$ cat src/rtl/multicycle_uc_pkg.sv
// Shared constants for the multicycle RV32I control unit: state encodings,
// opcodes, ALU operation classes and datapath mux select codes.
package mc_uc_pkg;

    localparam logic [3:0] S_FETCH    = 4'd0;
    localparam logic [3:0] S_DECODE   = 4'd1;
    localparam logic [3:0] S_MEMADR   = 4'd2;
    localparam logic [3:0] S_MEMREAD  = 4'd3;
    localparam logic [3:0] S_MEMWB    = 4'd4;
    localparam logic [3:0] S_MEMWRITE = 4'd5;
    localparam logic [3:0] S_EXECR    = 4'd6;
    localparam logic [3:0] S_EXECI    = 4'd7;
    localparam logic [3:0] S_ALUWB    = 4'd8;
    localparam logic [3:0] S_BRANCH   = 4'd9;
    localparam logic [3:0] S_JAL      = 4'd10;
    localparam logic [3:0] S_TRAP     = 4'd11;

    localparam logic [6:0] OP_LW  = 7'b0000011;
    localparam logic [6:0] OP_SW  = 7'b0100011;
    localparam logic [6:0] OP_R   = 7'b0110011;
    localparam logic [6:0] OP_I   = 7'b0010011;
    localparam logic [6:0] OP_BR  = 7'b1100011;
    localparam logic [6:0] OP_JAL = 7'b1101111;

    typedef enum logic [1:0] {
        ALUOP_ADD   = 2'b00,
        ALUOP_SUB   = 2'b01,
        ALUOP_FUNCT = 2'b10
    } aluop_e;

    localparam logic [2:0] ALU_ADD = 3'b000;
    localparam logic [2:0] ALU_SUB = 3'b001;
    localparam logic [2:0] ALU_AND = 3'b010;
    localparam logic [2:0] ALU_OR  = 3'b011;
    localparam logic [2:0] ALU_SLT = 3'b101;

    localparam logic [1:0] SRCA_PC    = 2'b00;
    localparam logic [1:0] SRCA_OLDPC = 2'b01;
    localparam logic [1:0] SRCA_RS1   = 2'b10;
    localparam logic [1:0] SRCB_RS2   = 2'b00;
    localparam logic [1:0] SRCB_IMM   = 2'b01;
    localparam logic [1:0] SRCB_FOUR  = 2'b10;
    localparam logic [1:0] RES_ALUOUT = 2'b00;
    localparam logic [1:0] RES_DATA   = 2'b01;
    localparam logic [1:0] RES_ALU    = 2'b10;
    localparam logic [1:0] IMM_I      = 2'b00;
    localparam logic [1:0] IMM_S      = 2'b01;
    localparam logic [1:0] IMM_B      = 2'b10;
    localparam logic [1:0] IMM_J      = 2'b11;

    // ALU instructions whose funct3 maps to an implemented operation.
    function automatic logic f3_alu_ok(input logic [2:0] f3);
        return (f3 == 3'b000) || (f3 == 3'b010) || (f3 == 3'b110) || (f3 == 3'b111);
    endfunction

endpackage

$ cat src/rtl/multicycle_uc_if.sv
// Instruction-field inputs and datapath control outputs of the multicycle control unit.
interface multicycle_uc_if #(parameter int ALU_CTRL_W = 3);
    logic [6:0]            op;
    logic [2:0]            f3;
    logic                  f7;
    logic                  zero;
    logic                  pcWrite;
    logic                  adrSrc;
    logic                  memWrite;
    logic                  irWrite;
    logic [1:0]            resSrc;
    logic [1:0]            aluSrcA;
    logic [1:0]            aluSrcB;
    logic [ALU_CTRL_W-1:0] ALUcontrol;
    logic [1:0]            immSrc;
    logic                  regWrite;
    logic                  illegal;
    logic [3:0]            state_o;

    modport master (
        output op, f3, f7, zero,
        input  pcWrite, adrSrc, memWrite, irWrite, resSrc, aluSrcA, aluSrcB,
               ALUcontrol, immSrc, regWrite, illegal, state_o
    );

    modport slave (
        input  op, f3, f7, zero,
        output pcWrite, adrSrc, memWrite, irWrite, resSrc, aluSrcA, aluSrcB,
               ALUcontrol, immSrc, regWrite, illegal, state_o
    );
endinterface

$ cat src/rtl/multicycle_uc_alu_dec.sv
// Combinational ALU control decode from ALU operation class and funct fields.
module alu_decoder_mc
    import mc_uc_pkg::*;
#(
    parameter int ALU_CTRL_W = 3
) (
    input  aluop_e                aluop,
    input  logic [2:0]            f3,
    input  logic                  op5,
    input  logic                  f7,
    output logic [ALU_CTRL_W-1:0] alu_ctrl
);
    logic [2:0] code;

    always_comb begin
        code = ALU_ADD;
        case (aluop)
            ALUOP_SUB:   code = ALU_SUB;
            ALUOP_FUNCT: begin
                case (f3)
                    // Only R-type (op[5]=1) can subtract; addi ignores IR[30].
                    3'b000:  code = (op5 && f7) ? ALU_SUB : ALU_ADD;
                    3'b010:  code = ALU_SLT;
                    3'b110:  code = ALU_OR;
                    3'b111:  code = ALU_AND;
                    default: code = ALU_ADD;
                endcase
            end
            default:     code = ALU_ADD;
        endcase
        alu_ctrl = ALU_CTRL_W'(code);
    end
endmodule

$ cat src/rtl/multicycle_uc.sv
// Multicycle RV32I control unit: Moore sequencing FSM with registered state,
// combinational output table, ALU decode and immediate-format decode.
//
// state    | meaning
// FETCH    | read instruction at PC, load IR/oldPC, PC <= PC+4
// DECODE   | branch target oldPC+imm into ALUOut, dispatch on opcode
// MEMADR   | rs1+imm effective address
// MEMREAD  | read data memory at ALUOut
// MEMWB    | write loaded data to rd
// MEMWRITE | write rs2 to data memory at ALUOut
// EXECR    | rs1 op rs2
// EXECI    | rs1 op imm
// ALUWB    | write ALUOut to rd
// BRANCH   | compare rs1/rs2, load PC from ALUOut if taken
// JAL      | PC <= target, ALUOut <= oldPC+4
// TRAP     | illegal instruction seen; held until reset
module multicycle_uc
    import mc_uc_pkg::*;
#(
    parameter int ALU_CTRL_W      = 3,
    parameter int HAS_BNE         = 1,
    parameter int TRAP_ON_ILLEGAL = 1
) (
    input logic            clk,
    input logic            rst,
    multicycle_uc_if.slave bus
);
    localparam logic [3:0] S_ILLEGAL = (TRAP_ON_ILLEGAL != 0) ? S_TRAP : S_FETCH;

    logic [3:0] state, state_nx;
    logic       pc_upd, branch, taken, br_ok;
    logic       ir_w, mem_w, reg_w;
    aluop_e     aluop;

    always_ff @(posedge clk) begin
        if (rst) state <= S_FETCH;
        else     state <= state_nx;
    end

    assign br_ok = (bus.f3 == 3'b000) || ((HAS_BNE != 0) && (bus.f3 == 3'b001));
    assign taken = ((bus.f3 == 3'b000) && bus.zero) ||
                   ((HAS_BNE != 0) && (bus.f3 == 3'b001) && !bus.zero);

    always_comb begin
        state_nx = state;
        case (state)
            S_FETCH:  state_nx = S_DECODE;
            S_DECODE: begin
                case (bus.op)
                    OP_LW, OP_SW: state_nx = S_MEMADR;
                    OP_R:         state_nx = f3_alu_ok(bus.f3) ? S_EXECR : S_ILLEGAL;
                    OP_I:         state_nx = f3_alu_ok(bus.f3) ? S_EXECI : S_ILLEGAL;
                    OP_BR:        state_nx = br_ok ? S_BRANCH : S_ILLEGAL;
                    OP_JAL:       state_nx = S_JAL;
                    default:      state_nx = S_ILLEGAL;
                endcase
            end
            S_MEMADR:   state_nx = (bus.op == OP_SW) ? S_MEMWRITE : S_MEMREAD;
            S_MEMREAD:  state_nx = S_MEMWB;
            S_EXECR,
            S_EXECI,
            S_JAL:      state_nx = S_ALUWB;
            S_TRAP:     state_nx = S_TRAP;
            default:    state_nx = S_FETCH;
        endcase
    end

    always_comb begin
        pc_upd      = 1'b0;
        branch      = 1'b0;
        ir_w        = 1'b0;
        mem_w       = 1'b0;
        reg_w       = 1'b0;
        aluop       = ALUOP_ADD;
        bus.adrSrc  = 1'b0;
        bus.resSrc  = RES_ALUOUT;
        bus.aluSrcA = SRCA_PC;
        bus.aluSrcB = SRCB_RS2;
        bus.illegal = 1'b0;
        case (state)
            S_FETCH:    begin ir_w = 1'b1; pc_upd = 1'b1; bus.aluSrcB = SRCB_FOUR; bus.resSrc = RES_ALU; end
            S_DECODE:   begin bus.aluSrcA = SRCA_OLDPC; bus.aluSrcB = SRCB_IMM; end
            S_MEMADR:   begin bus.aluSrcA = SRCA_RS1; bus.aluSrcB = SRCB_IMM; end
            S_MEMREAD:  bus.adrSrc = 1'b1;
            S_MEMWB:    begin bus.resSrc = RES_DATA; reg_w = 1'b1; end
            S_MEMWRITE: begin bus.adrSrc = 1'b1; mem_w = 1'b1; end
            S_EXECR:    begin bus.aluSrcA = SRCA_RS1; aluop = ALUOP_FUNCT; end
            S_EXECI:    begin bus.aluSrcA = SRCA_RS1; bus.aluSrcB = SRCB_IMM; aluop = ALUOP_FUNCT; end
            S_ALUWB:    reg_w = 1'b1;
            S_BRANCH:   begin bus.aluSrcA = SRCA_RS1; aluop = ALUOP_SUB; branch = 1'b1; end
            S_JAL:      begin bus.aluSrcA = SRCA_OLDPC; bus.aluSrcB = SRCB_FOUR; pc_upd = 1'b1; end
            S_TRAP:     bus.illegal = 1'b1;
            default:    ;
        endcase
    end

    always_comb begin
        case (bus.op)
            OP_SW:   bus.immSrc = IMM_S;
            OP_BR:   bus.immSrc = IMM_B;
            OP_JAL:  bus.immSrc = IMM_J;
            default: bus.immSrc = IMM_I;
        endcase
    end

    // Reset gates every write enable so an interrupted instruction leaves no side effect.
    assign bus.pcWrite  = !rst && (pc_upd || (branch && taken));
    assign bus.irWrite  = !rst && ir_w;
    assign bus.memWrite = !rst && mem_w;
    assign bus.regWrite = !rst && reg_w;
    assign bus.state_o  = state;

    alu_decoder_mc #(.ALU_CTRL_W(ALU_CTRL_W)) u_alu_dec (
        .aluop    (aluop),
        .f3       (bus.f3),
        .op5      (bus.op[5]),
        .f7       (bus.f7),
        .alu_ctrl (bus.ALUcontrol)
    );
endmodule
$ cat src/flat_wrapper.sv
// flat-port wrapper written by rule: the top's interface ports become plain ports
module multicycle_uc_flat import mc_uc_pkg::*;
#(
    parameter int ALU_CTRL_W      = 3,
    parameter int HAS_BNE         = 1,
    parameter int TRAP_ON_ILLEGAL = 1
)
  (clk, rst, bus_op, bus_f3, bus_f7, bus_zero, bus_pcWrite, bus_adrSrc, bus_memWrite, bus_irWrite, bus_resSrc, bus_aluSrcA, bus_aluSrcB, bus_ALUcontrol, bus_immSrc, bus_regWrite, bus_illegal, bus_state_o);
  multicycle_uc_if #(.ALU_CTRL_W(ALU_CTRL_W)) bus_i ();
  input logic clk;
  input logic rst;
  input wire logic [$bits(bus_i.op)-1:0] bus_op;
  input wire logic [$bits(bus_i.f3)-1:0] bus_f3;
  input wire logic [$bits(bus_i.f7)-1:0] bus_f7;
  input wire logic [$bits(bus_i.zero)-1:0] bus_zero;
  output wire logic [$bits(bus_i.pcWrite)-1:0] bus_pcWrite;
  output wire logic [$bits(bus_i.adrSrc)-1:0] bus_adrSrc;
  output wire logic [$bits(bus_i.memWrite)-1:0] bus_memWrite;
  output wire logic [$bits(bus_i.irWrite)-1:0] bus_irWrite;
  output wire logic [$bits(bus_i.resSrc)-1:0] bus_resSrc;
  output wire logic [$bits(bus_i.aluSrcA)-1:0] bus_aluSrcA;
  output wire logic [$bits(bus_i.aluSrcB)-1:0] bus_aluSrcB;
  output wire logic [$bits(bus_i.ALUcontrol)-1:0] bus_ALUcontrol;
  output wire logic [$bits(bus_i.immSrc)-1:0] bus_immSrc;
  output wire logic [$bits(bus_i.regWrite)-1:0] bus_regWrite;
  output wire logic [$bits(bus_i.illegal)-1:0] bus_illegal;
  output wire logic [$bits(bus_i.state_o)-1:0] bus_state_o;
  assign bus_i.op = bus_op;
  assign bus_i.f3 = bus_f3;
  assign bus_i.f7 = bus_f7;
  assign bus_i.zero = bus_zero;
  assign bus_pcWrite = bus_i.pcWrite;
  assign bus_adrSrc = bus_i.adrSrc;
  assign bus_memWrite = bus_i.memWrite;
  assign bus_irWrite = bus_i.irWrite;
  assign bus_resSrc = bus_i.resSrc;
  assign bus_aluSrcA = bus_i.aluSrcA;
  assign bus_aluSrcB = bus_i.aluSrcB;
  assign bus_ALUcontrol = bus_i.ALUcontrol;
  assign bus_immSrc = bus_i.immSrc;
  assign bus_regWrite = bus_i.regWrite;
  assign bus_illegal = bus_i.illegal;
  assign bus_state_o = bus_i.state_o;
  multicycle_uc #(.ALU_CTRL_W(ALU_CTRL_W), .HAS_BNE(HAS_BNE), .TRAP_ON_ILLEGAL(TRAP_ON_ILLEGAL)) u_core (.clk(clk), .rst(rst), .bus(bus_i));
endmodule
$ cat config.mk
export PLATFORM = ihp-sg13g2
export DESIGN_NAME = multicycle_uc_flat
export DESIGN_NICKNAME = d
export VERILOG_FILES = /design/src/rtl/multicycle_uc_pkg.sv /design/src/rtl/multicycle_uc_if.sv /design/src/rtl/multicycle_uc_alu_dec.sv /design/src/rtl/multicycle_uc.sv /design/src/flat_wrapper.sv
export SDC_FILE = /design/constraint.sdc
export NUM_CORES = 1
export LEC_CHECK = 0
export BUFFER_PORTS_ARGS = -buffer_cell sg13g2_buf_2
export CAP_MARGIN = 20
export CORE_AREA = 22 22 85 88
export CTS_CLUSTER_DIAMETER = 200
export CTS_CLUSTER_SIZE = 8
export DETAILED_ROUTE_END_ITERATION = 12
export DIE_AREA = 0 0 107 110
export HOLD_SLACK_MARGIN = 0.06
export PLACE_DENSITY_LB_ADDON = 0.25
export SLEW_MARGIN = 20
export SYNTH_ARGS = -nofsm -noshare
export SYNTH_HDL_FRONTEND = slang
export SYNTH_SLANG_ARGS = --single-unit
$ cat constraint.sdc
create_clock -name clk -period 2.1 [get_ports clk]
set_input_delay 0.525 -clock clk [delete_from_list [all_inputs] [get_ports clk]]
set_output_delay 0.525 -clock clk [all_outputs]
set_load 0.02 [all_outputs]
# Yosys cells after proc, flatten, opt, wreduce, memory -nomap -nowiden

Cells that the tools add are included.

Flip-flop bits (word level): 4

Mux-type cells: 21
Equal/unequal tests: 23
Reduce and logical (&&, ||, !) cells: 27

Operator list:

| cell                                                                   | number |
|---|---|
| 4-bit case mux with 6 select lines                                     | 1 |
| 4-bit case mux with 5 select lines                                     | 1 |
| 4-bit by 3-bit equality test with 1-bit output (second input constant) | 4 |
| 4-bit equality test (second input constant)                            | 4 |
| 2-bit case mux with 2 select lines                                     | 4 |
| 7-bit by 6-bit equality test with 1-bit output (second input constant) | 2 |
| 7-bit equality test (second input constant)                            | 2 |
| 3-bit case mux with 4 select lines                                     | 1 |
| 2-bit OR reduction                                                     | 6 |
| 4-bit by 2-bit equality test with 1-bit output (second input constant) | 2 |
| 1-bit logical AND                                                      | 8 |
| 1-bit 2-to-1 mux                                                       | 8 |
| 4-bit 2-to-1 mux                                                       | 2 |
| 7-bit by 2-bit equality test with 1-bit output (second input constant) | 1 |
| 7-bit by 5-bit equality test with 1-bit output (second input constant) | 1 |
| 3-bit equality test (second input constant)                            | 2 |
| 1-bit logical OR                                                       | 6 |
| 2-bit case mux with 3 select lines                                     | 1 |
| 3-bit case mux with 2 select lines                                     | 1 |
| 3-bit OR reduction                                                     | 2 |
| 4-bit by 1-bit equality test with 1-bit output (second input constant) | 1 |
| 4-bit logical NOT                                                      | 1 |
| 4-bit OR reduction                                                     | 1 |
| 3-bit by 1-bit equality test with 1-bit output (second input constant) | 1 |
| 7 further kinds                                                        | 8 |

# Logic depth before layout (Yosys ltp)

Gate-level depths: netlist of the first run.

Word-level depth: 7
Depth in mapped cells: 5
Depth with buffers taken out: 4

# Cells and area by module

Synthesis of the first run repeated with hierarchy kept, for this count alone.

Cell total of the unflattened synthesis: 91
Area total of the unflattened synthesis: 1128.6 µm²

By module, submodules not included:

| module         | cells an instance | area each (µm²) | seq. area each (µm²) | instances |
|---|---|---|---|---|
| multicycle_uc  | 82                | 1041.5          | 196.0                | 1 |
| alu_decoder_mc | 9                 | 87.1            | 0.0                  | 1 |

# Worst setup path after synthesis of the first run

OpenSTA, ideal clock, no wires.

Path type: input -> output
Start point: input port bus_f3[2]
End point: output port bus_pcWrite
Required time: 1.575 ns
Stages: 3
Slack: 0.552 ns
Data arrival time: 1.023 ns
Cells stage by stage: nor3_1 -> a21oi_1 -> nor4_1

Longest elaborated chain between the ends: 6
Elaborated cells on any way between the ends: 8
Classes of those cells: eq/ne: 1; reduce/logical: 7

Ends and longest elaborated chain:

| element                                                                                    | line                                     | text |
|---|---|---|
| from (decl)                                                                                | flat_wrapper.sv:13                       | `input wire logic [$bits(bus_i.f3)-1:0] bus_f3;` |
| 3-bit by 1-bit equality test with 1-bit output / 3-bit logical NOT (equally long branches) | multicycle_uc.sv:42, multicycle_uc.sv:41 |  |
| 1-bit logical AND (on tied branches)                                                       | multicycle_uc.sv:42, multicycle_uc.sv:41 |  |
| 1-bit logical OR (*)                                                                       | multicycle_uc.sv:41                      | `assign taken = ((bus.f3 == 3'b000) && bus.zero) \|\|` |
| 1-bit logical AND (*)                                                                      | multicycle_uc.sv:107                     | `assign bus.pcWrite = !rst && (pc_upd \|\| (branch && taken));` |
| 1-bit logical OR (*)                                                                       | multicycle_uc.sv:107                     |  |
| 1-bit logical AND (*)                                                                      | multicycle_uc.sv:107                     |  |
| to (decl)                                                                                  | flat_wrapper.sv:16                       | `output wire logic [$bits(bus_i.pcWrite)-1:0] bus_pcWrite;` |

Mark *: on every way between the ends. The rest lies on a longest branch, timed or not.

# Final worst setup path of the first run

Start point: register u_core.state[1] (netlist: u_core.bus.state_o[1])
End point: output port bus_pcWrite

Longest elaborated chain between the ends: 5
Elaborated cells on any way between the ends: 9
Classes of those cells: eq/ne: 2; mux: 2; reduce/logical: 5

Ends and longest elaborated chain:

| element                                                                        | line                                      | text |
|---|---|---|
| from (decl)                                                                    | multicycle_uc.sv:30                       | `logic [3:0] state, state_nx;` |
| from (signal assigned)                                                         | multicycle_uc.sv:37                       | `else state <= state_nx;` |
| 4-bit equality test / 4-bit logical NOT (equally long branches)                | multicycle_uc.sv:80                       | `case (state)` |
| 2-bit OR reduction (no source line) / 1-bit 2-to-1 mux (equally long branches) | --                                        |  |
| 1-bit 2-to-1 mux / 1-bit logical AND (equally long branches)                   | multicycle_uc.sv:80, multicycle_uc.sv:107 |  |
| 1-bit logical OR (*)                                                           | multicycle_uc.sv:107                      |  |
| 1-bit logical AND (*)                                                          | multicycle_uc.sv:107                      |  |

Marked as above.

==> summary by stage, run 1 <==
Route
The via total after detailed routing is 778. The final layout contains routed wiring with a total length of 3164 um. In this run the remaining antenna-violating nets after routing total 0. The number of remaining DRC errors is 0. The ratio of routed vias to standard cells is about 5.5. In this run, the number of DRC markers left after iteration 0 of detailed routing was 46. The number of iterations in the first detailed-routing pass is 3. The wire length per cell is 22.44 um.

Logic synthesis
The mean area per synthesized cell is about 11 sq um. In this run the cell area of the synthesized design comes to 1074 sq um. In the post-synthesis netlist, the biggest area contributors are sg13g2_dfrbpq_1 18%, sg13g2_o21ai_1 11%, sg13g2_a21oi_1 9.3%. The flip-flop and latch count after synthesis is 4. Among all flip-flop cells after synthesis, the most frequent one is sg13g2_dfrbpq_1.

The count of distinct cell types in the synthesized netlist is 26. The number of warnings printed during yosys synthesis is 1. Summed over its instances, the top area cell type makes up ~18% of the synthesized netlist area.

Of all cell types, the one taking the most synthesized area is sg13g2_dfrbpq_1. The fraction of the yosys area taken by sequential cells is 18.24%. Counting every instance in the synthesized netlist gives 98.

Power
For this design the ratio of total power to cell area is roughly 500 nW/um^2. The worst-case vdd ir drop is 2.354 mV. Summed over all cells, the static leakage comes to 163.8 nW.

Status
The run finished with clean final reports.

Clock tree
In this run the post-CTS setup repair buffer count came out at 0. CTS built an H-tree with a depth of 1. Counting the buffers created by CTS gives 3. The CTS root buffer is sg13g2_buf_2.

The post-cts repair resize count is 0. The longest clock path from root to sink contains 2 buffers. The clock drives 4 sinks. After clock tree synthesis, the flow added hold-fix buffers numbering 0. The clock network latency to the later pin of the worst-skew pair is 0.14 ns. After clock tree synthesis, the clock-pin slew on the worst setup and hold paths is 0.03 ns. TritonCTS built the clock tree.

Die
The die is roughly 110 um wide. The number of cell rows is 17. The die is 110 um tall.

35 I/O pins were placed. The standard cell core area is about 4000 sq um. The initial utilization of the core area, before any placement, comes to 26.58%. The tap cell count is 0.

The die covers 11,770 sq um.

Global routing
For this run, the total global-route usage over all layers was measured as 3.774%. Global routing consumed, on the Metal3 layer, 5.892% of the routing resources. The number of global-route vias before repair came to 789. The most congested layer reported by global routing is Metal2.

The pin count of the biggest net entering global routing is 9. The number of antenna violations at the first check in global routing was 0. The first global-routing pass estimated ~5000 um of wire.

The Metal2 usage in global routing is about a tenth. After global routing the overflow that remains totals 0. The Metal4 demand-to-capacity share in global routing is 0%.

Setup path
The cell type of the slowest stage on the worst timing path is sg13g2_dfrbpq_1. At the worst endpoint, the required time is between 1.5 and 2 ns. STA classifies the critical path endpoint as a primary output. The startpoint-to-endpoint class of the critical path is reg -> out. The arrival time of data at the critical path endpoint is roughly 1.1 ns. In this run the worst path has a maximum fanout of 8. In this design, the stage delay of the slowest critical-path cell is 0.18 ns.

The reg-to-reg startpoint is u_core.bus.state_o[2]$_SDFF_PP0_. The number of cells on the worst reg-to-reg path is 6. Walking the worst path, the cells encountered are buf_1 -> buf_1 -> or2_1 -> nor2b_1 -> nor4_1 -> buf_2.

The worst register-to-register path ends at u_core.bus.state_o[0]$_SDFF_PP0_. The element type at the critical path start is a flop. Across all register-to-register paths, the minimum setup slack is 0.98 ns.

The cell seen most often among critical-path stages is sg13g2_buf_1.

Timing
The final number of max-transition violations is 0. The number of hold violations in the final report is 0. The final critical path takes up between 70% and 80% of the cycle. The maximum achievable frequency is about 600 MHz. At the pin with the least slew margin, the transition time is 0.1706 ns. Setup repair after global routing left no endpoint under its margin. The final setup slack of the worst path is roughly 0.45 ns. The clock skew is 0.004631 ns. In this run the tightest slew margin relative to its limit is 93.20%. The final number of setup-violating endpoints is 0.

The number of max-fanout violations in the final report is 0. The post-route minimum period is approximately 1.7 ns. The setup total negative slack is 0 ns.

Layout
The post-route netlist has 28.37% of its cells at a drive strength greater than 1. The repair_antennas step left the layout with diodes totalling 0. The layout overhead on the synthesized area is 33.28%. The final layout contains 157 nets. After filler insertion, the fill cell instance count of the layout stands at 302. The number of flip-flops in the largest register is 4.

Flow run
The reported max-cap violation count is 0.

Place
The number of port buffers is 34. At the end of routability-driven placement, the weighted congestion stood at around 0.52. Timing analysis after detailed placement gives a worst setup slack of 0.4493 ns. The HPWL after detailed placement is 2697 um.

Hold path
The classification of the worst-slack hold path is reg -> reg. The count of cells along the worst hold path is 3. In this run the most critical hold path is launched from u_core.bus.state_o[1]$_SDFF_PP0_. The path with the worst hold slack has its endpoint at u_core.bus.state_o[2]$_SDFF_PP0_.
logic make-up (layout without fill, tap and decap cells):
family	count (synthesis)	in the layout	synth area share [%]
AND/OR/NAND/NOR	55	55	47.64
AO/OA/AOI/OAI	25	25	21.45
buffers and inverters	10	50	7.939
flip-flops	4	4	18.24
XOR/XNOR	3	3	4.054
other	1	4	0.6757
per-stage QoR:
stage	instance area (sq um)	hold WS [ns]	utilization, %	power, W	std cells
after floorplan	1096	0.4563	-	0.0004987	101
after global placement	1404	0.3451	34.76	0.0006540	138
after detailed placement	1404	0.3459	34.76	0.0006575	138
after CTS	1432	0.3489	35.43	0.0007083	141
final	1432	0.3480	35.43	0.0007013	141
after global routing	1432	0.3786	35.43	0.0007674	141
layer usage:
layer	vias up	wire, um
Metal1	423	-
Metal2	353	1692
Metal3	2	1468
Metal4	0	3
Metal5	-	0
synth_stat cells (2+ instances only):
cell,n
sg13g2_nor2b_1,7
sg13g2_nand2b_1,7
sg13g2_xor2_1,2
sg13g2_o21ai_1,13
sg13g2_nor2_1,7
sg13g2_nand2_1,7
sg13g2_nand3b_1,2
sg13g2_inv_1,5
sg13g2_a21oi_1,11
sg13g2_nor3_2,2
sg13g2_nor3_1,8
sg13g2_nand3_1,4
sg13g2_nand4_1,2
sg13g2_dfrbpq_1,4
sg13g2_buf_2,3
sg13g2_and2_1,2
sg13g2_or2_1,3
final cells by class:
| type | count | area [sq um] | area share, % |
|---|---|---|---|
| clock buffer | 3 | 27.22 | 1.901 |
| inverter | 5 | 27.22 | 1.901 |
| multi-input combinational | 83 | 785.6 | 54.88 |
| tie | 4 | 29.03 | 2.028 |
| timing repair buffer | 42 | 366.5 | 25.60 |
| sequential | 4 | 196.0 | 13.69 |
how the worst max path moves through the flow:
stage,from,to,slack [ns],cells past startpoint
floorplan,bus_f3[2],bus_pcWrite,0.55,3
global placement,bus_op[5],bus_immSrc[1],0.46,5
detailed placement,bus_op[5],bus_immSrc[1],0.45,5
CTS,u_core.bus.state_o[1]$_SDFF_PP0_,bus_pcWrite,0.44,6
global route,u_core.bus.state_o[1]$_SDFF_PP0_,bus_pcWrite,0.34,6
finish,u_core.bus.state_o[1]$_SDFF_PP0_,bus_pcWrite,0.45,6
report_power, final:
part	total, W	internal (W)	switching (W)
sequential	0.000159	0.000143	0.0000162
clock	0.0000482	0.0000279	0.0000201
combinational	0.000494	0.000194	0.000299
worst max-delay path, delay by kind of cell (launching register included):
kind,cells,cell delay [ns]
buffers and inverters,3,0.44
AND/OR/NAND/NOR,3,0.37
flip-flops,1,0.18
cell usage in the layout (no fill, tap or decap), types with 3 or more instances in the layout:
cell type,n
sg13g2_a21oi_1,11
sg13g2_nand2_1,7
sg13g2_nand2b_1,7
sg13g2_nor2b_1,7
sg13g2_tiehi,4
sg13g2_o21ai_1,13
sg13g2_buf_2,37
sg13g2_buf_1,8
sg13g2_nor3_1,8
sg13g2_inv_1,5
sg13g2_dfrbpq_1,4
sg13g2_or2_1,3
sg13g2_nand3_1,4
sg13g2_nor2_1,7
(Power assumes the default switching activity.)
==> inputs of run 2 (changes only) <==
Clock period 2.1 ns to 1.4 ns, I/O delays scaled along.
==> summary by stage, run 2 (synthesized netlist as in run 1, its figures left out) <==
Route
The number of remaining DRC errors is 0. After detailed routing, the average wire length per cell comes to 22.05 um. The detail route stage leaves a number of antenna-violating nets equal to 0. The routed design has 3175 um of wire. The via total after detailed routing is about 770. The detailed router finished its first iteration with between 50 and 60 violations.

The number of iterations in the first detailed-routing pass is 4. Using the TritonRoute via totals, the vias-per-cell ratio works out to 5.340.

Global routing
Global routing used between 3 and 4% of the available tracks across all layers. The first global-routing pass estimated 4968 um of wire. Entering global routing, the biggest net connects 9 pins.

The number of global-route vias before repair is 796. The overall overflow remaining after global route is 0. The number of antenna violations at the first check in global routing is 0.

Timing
The number of max-fanout violations in the final report was 0. Across all hold checks on the routed design, the worst slack comes to 0.4750 ns. The final clock period utilization by the worst path is 92.04%. The post-route minimum period is 1.289 ns. The clock skew is around 0.0028 ns. The number of hold violations in the final report was 0.

The final number of max-transition violations is 0. Setup repair after global routing left no endpoint under its margin. The maximum achievable frequency is 776.1 MHz. The worst-case headroom to the max-slew limit is 93.19%. The setup total negative slack is 0 ns. Setup violations remaining at the end of the flow were counted as 0.

At the pin with the least slew margin, the transition time is 0.1709 ns.

Layout
The number of flip-flops in the largest register is 4. The final core utilization is 36.46%. The layout overhead on the synthesized area is 37.16%. The commonest non-fill, non-tap cell in the layout is sg13g2_buf_2. The fraction of layout instances using a drive strength above 1 is 29.86%. The final net count is 160. 0 antenna diodes ended up in the layout.

The top cell types in the final layout, fill and taps aside, are 37 x sg13g2_buf_2, 13 x sg13g2_o21ai_1, 11 x sg13g2_a21oi_1.

Setup path
STA classifies the critical path endpoint as a primary output. The critical path is of the reg -> out type. The arrival time of data at the critical path endpoint is 0.94 ns.

The critical path's top delay family is simple AND/OR/NAND/NOR gates. The signal on the critical path passes through buf_4 -> or2_1 -> nor2b_1 -> nor4_2 -> buf_2. The cell type of the slowest stage on the worst timing path is sg13g2_dfrbpq_2. The worst path required time is 1.05 ns.

The worst-path maximum fanout is 8. The biggest cell delay along the critical path is between 0.2 and 0.25 ns. The number of cells on the worst reg-to-reg path is 5.

The setup check on the worst reg-to-reg path leaves a slack of 0.43 ns. The endpoint of the most critical register-to-register path is u_core.bus.state_o[0]$_SDFF_PP0_. STA classifies the critical path startpoint as a flop. The reg-to-reg startpoint is u_core.bus.state_o[2]$_SDFF_PP0_. Together, buffers and inverters on the worst path number 2.

Power
In this run the power density over the cells is 732.6 nW/um^2. The design draws 0.001079 W. The worst-case vdd ir drop is 4.008 mV. The leakage power of the design is 161.0 nW.

Place
The count of buffers added on input and output ports is 34. At the end of routability-driven placement, the weighted congestion stood at 0.5161. The wire-length estimate of the detail-placed layout is 2746 um.

Clock tree
Counting along the longest clock path gives a buffer depth of 2. In this run the number of H-tree levels came out at 1. The post-cts hold buffer count is 0. The total number of clock tree sinks is 4. Clock-pin slew was measured on the worst setup and hold paths at 0.03 ns. The clock network latency to the later pin of the worst-skew pair is 0.13 ns. The TritonCTS clock tree is done.

Once the clock tree was built, the setup fixing pass inserted 0 buffers. The clock buffer count from CTS is 3. The cell sitting at the root of the clock tree is a sg13g2_buf_2.

Hold path
The classification of the worst-slack hold path is in -> reg. Counting instances, the worst hold path has a depth of 3. The endpoint with the worst hold slack is u_core.bus.state_o[0]$_SDFF_PP0_. The worst hold path begins at bus_op[4].

Status
The flow ran to the end, and the final reports show no timing, DRC or antenna violations.

Die
The die covers 11,770 sq um. The flow inserted 0 tap cells. The number of ports placed on the die boundary is 35. The standard cell core area is 4041 sq um.

The number of cell rows is 17. The starting density of the core is between 20% and 30%. The die is 110 um tall. The die extent in x is 107 um.

Flow run
The reported max-cap violation count is 0.
run 2: changes by cell type in the layout (fill, tap and decap cells not counted):
cell,before,now
sg13g2_buf_1,8,10
sg13g2_buf_4,0,1
sg13g2_dfrbpq_1,4,3
sg13g2_dfrbpq_2,0,1
sg13g2_nor4_1,1,0
sg13g2_nor4_2,0,1
run 2: area by class of cell:
| class | instances | area, sq um |
|---|---|---|
| timing repair buffer | 45 | 395.5 |
| tie | 4 | 29.03 |
| multi-input combinational | 83 | 796.5 |
| sequential | 4 | 197.8 |
| clock buffer | 3 | 27.22 |
| inverter | 5 | 27.22 |
| fill | 305 | 2567 |
run 2: worst min-delay path, stage by stage:
cell            delay (ns)
sg13g2_buf_2          0.07
sg13g2_a21oi_1        0.08
sg13g2_o21ai_1        0.06
run 2: stage by stage:
step                std cells  cell area, sq um  setup WS, ns
CTS                       144              1461       0.01793
finish                    144              1473        0.1115
floorplan                 101              1096        0.1642
global placement          141              1433        0.1294
global route              144              1473       0.01936
detailed placement        141              1433        0.1145
run 2: timing repair:
item | in CTS | in global routing
endpoints found under the hold margin | 0 | 0
setup endpoints to repair | 0 | 2
gates resized for setup | 0 | 2
run 2: worst max path at each step:
stage,from,end,cells after the start
3_5_place_dp,bus_f3[2],bus_pcWrite,5
3_3_place_gp,bus_f3[2],bus_pcWrite,5
5_1_grt,u_core.bus.state_o[0]$_SDFF_PP0_,bus_pcWrite,5
2_1_floorplan,u_core.bus.state_o[1]$_SDFF_PP0_,bus_pcWrite,4
6_report,u_core.bus.state_o[1]$_SDFF_PP0_,bus_pcWrite,5
4_1_cts,u_core.bus.state_o[1]$_SDFF_PP0_,bus_pcWrite,5
run 2: routing by layer:
metal	global-route usage, %	wire length [um]	share of wire (%)
Metal2	9.518	1715	54
Metal3	6.019	1456	46
Metal4	0	4	0.13
Metal5	0	0	0
run 2: power by group:
| group | switching, W | internal (W) |
|---|---|---|
| Clock | 0.0000261 | 0.0000417 |
| Combinational | 0.000434 | 0.000311 |
| Sequential | 0.0000486 | 0.000218 |
==> inputs of run 3 (changes only) <==
Clock period 1.4 ns to 1.5 ns, I/O delays scaled along.
==> summary by stage, run 3 (synthesized netlist as in run 1, its figures left out) <==
Status
The flow ran to the end, and the final reports show no timing, DRC or antenna violations.

Place
The congestion estimate from routability-driven global placement came to 0.5175. The number of port buffers is 34. Before CTS, the worst setup slack after placement is between 0.15 and 0.2 ns. Detailed placement finished with a half-perimeter wire length of ~2800 um.

The total placed instance area is 1413 sq um.

Clock tree
Clock latency on the worst-skew pair, taken at its later pin, is 0.13 ns. The CTS root buffer is sg13g2_buf_2. The post-cts hold buffer count is 0. In this run the number of H-tree levels came out at 1. Post-CTS repair changed the size of 0 cells. The number of clock buffers added by TritonCTS is 3.

The TritonCTS clock tree is done. The total number of clock tree sinks is 4. The number of buffers inserted to repair setup after CTS is 0. The number of buffers on the longest clock path is 2. The clock-pin slew on the worst setup and hold paths is 0.03 ns.

Die
The tap cell count is 0. In this run the standard cell core region covers about 4000 sq um. The die covers ~12,000 sq um.

The floorplan step set the die height to 110 um. The number of ports placed on the die boundary is 35. The number of cell rows is 17. Once the floorplan was initialized, standard cells occupied 26.58% of the core.

The die extent in x is 107 um.

Layout
Cells with a size suffix above 1 make up 28.87% of the layout. The register with the most flip-flops in the layout has 4 of them. The number of inserted diodes is 0. Leaving out fill and tap cells, the most frequent cells in the layout are 38 x sg13g2_buf_2, 13 x sg13g2_o21ai_1, 11 x sg13g2_a21oi_1. In the final layout, the multi-input gates occupy a little under 800 sq um. Compared with the post-synthesis result, the final layout area differs by 34.12%. The final net count is 158.

The sequential cells in the finished layout cover a total of 196.0 sq um. After routing the design area is 1441 sq um. The library cell used most frequently in the layout, excluding fill and tap cells, is sg13g2_buf_2. The filler cell count in the final layout is 305.

Setup path
Of all nets on the critical path, the largest fanout is 8. STA classifies the critical path endpoint as a primary output. The worst setup path is of the reg -> out kind. At the worst endpoint, the required time is 1.12 ns. STA puts the critical path data arrival time at around 1 ns. The worst setup path is launched from a flop.

Timing
The number of hold violations in the final report is 0. The final number of max-transition violations is 0. The number of max-fanout violations in the final report is 0. The setup total negative slack is 0 ns. The final number of setup-violating endpoints is 0.

Across all setup checks in the final design, the least slack found is between 0.1 and 0.15 ns. The post-route minimum period is 1.385 ns. The maximum achievable frequency is between 700 and 800 MHz. The clock skew is 0.0007129 ns. Headroom to the max-slew limit came out at between 90% and 100%. Setup repair after global routing left no endpoint under its margin. The worst path uses between 90% and 100% of the clock period.

At the pin with the least slew margin, the transition time is around 0.16 ns.

Route
After detailed routing, the total wire length is approximately 3200 um. The detail route stage leaves a number of antenna-violating nets equal to 0. The detailed router finished its first iteration with 31 violations. The via total after detailed routing is around 780. The first TritonRoute pass finished after 4 iterations. The number of remaining DRC errors is 0. The wire length per cell is between 20 and 25 um. The ratio of routed vias to standard cells is ~5.5.

Hold path
The classification of the worst-slack hold path is reg -> reg.

Global routing
Entering global routing, the biggest net connects 9 pins. The first global-routing pass estimated 4816 um of wire. The number of antenna violations at the first check in global routing is 0. The number of global-route vias before repair is 779. Global routing used 3.693% of the available tracks across all layers. The overall overflow remaining after global route is 0.

Power
For this design the static power due to leakage is 164.0 nW. The worst-case IR drop observed on VDD is 2.656 mV. Dividing total power by cell area gives a power density of a little under 700 nW/um^2.

Flow run
Across the run, the number of max-cap violations was 0.
## run 3: path summary, 6_finish.rpt
check	startpoint	endpoint	slack, ns	cells past startpoint
setup / recovery	u_core.bus.state_o[1]$_SDFF_PP0_	bus_pcWrite	0.11	5
hold / removal	u_core.bus.state_o[1]$_SDFF_PP0_	u_core.bus.state_o[2]$_SDFF_PP0_	0.43	3
setup reg to reg	u_core.bus.state_o[2]$_SDFF_PP0_	u_core.bus.state_o[0]$_SDFF_PP0_	0.51	5
hold reg to reg	u_core.bus.state_o[1]$_SDFF_PP0_	u_core.bus.state_o[2]$_SDFF_PP0_	0.43	3
## run 3: cell type report
type / instances / share of cell area (%)
clock buffers: 3 / 1.889
tie cells: 4 / 2.015
multi-input cells: 83 / 54.53
inverters: 5 / 1.889
flip-flops and latches: 4 / 13.60
repair buffers: 43 / 26.07
## run 3: per-stage QoR
stage	hold WS [ns]	utilization (%)	instances	power (W)
2_1_floorplan	0.4563	-	101	0.0006981
3_3_place_gp	0.4238	34.98	139	0.0009219
3_5_place_dp	0.4240	34.98	139	0.0009329
4_1_cts	0.4305	35.65	142	0.001002
5_1_grt	0.4612	35.65	142	0.001068
6_report	0.4274	35.65	142	0.0009895
## run 3: critical path: stages (launching register included)
cell	delay, ns
sg13g2_dfrbpq_1	0.24
sg13g2_buf_1	0.13
sg13g2_or2_1	0.16
sg13g2_nor2b_1	0.09
sg13g2_nor4_1	0.12
sg13g2_buf_2	0.14
## run 3: per-layer routing
metal   vias up  global-route usage (%)  routed length, um
Metal1      423                       -                  -
Metal2      352                   9.109               1707
Metal3        6                   5.987               1439
Metal4        0                       0                 23
Metal5        -                       0                  0
## run 3: where the power goes
part           total [W]  internal (W)  switching, W
combinational   0.000677      0.000278      0.000399
sequential      0.000247      0.000201     0.0000465
clock          0.0000647     0.0000389     0.0000256
total           0.000989      0.000518      0.000471
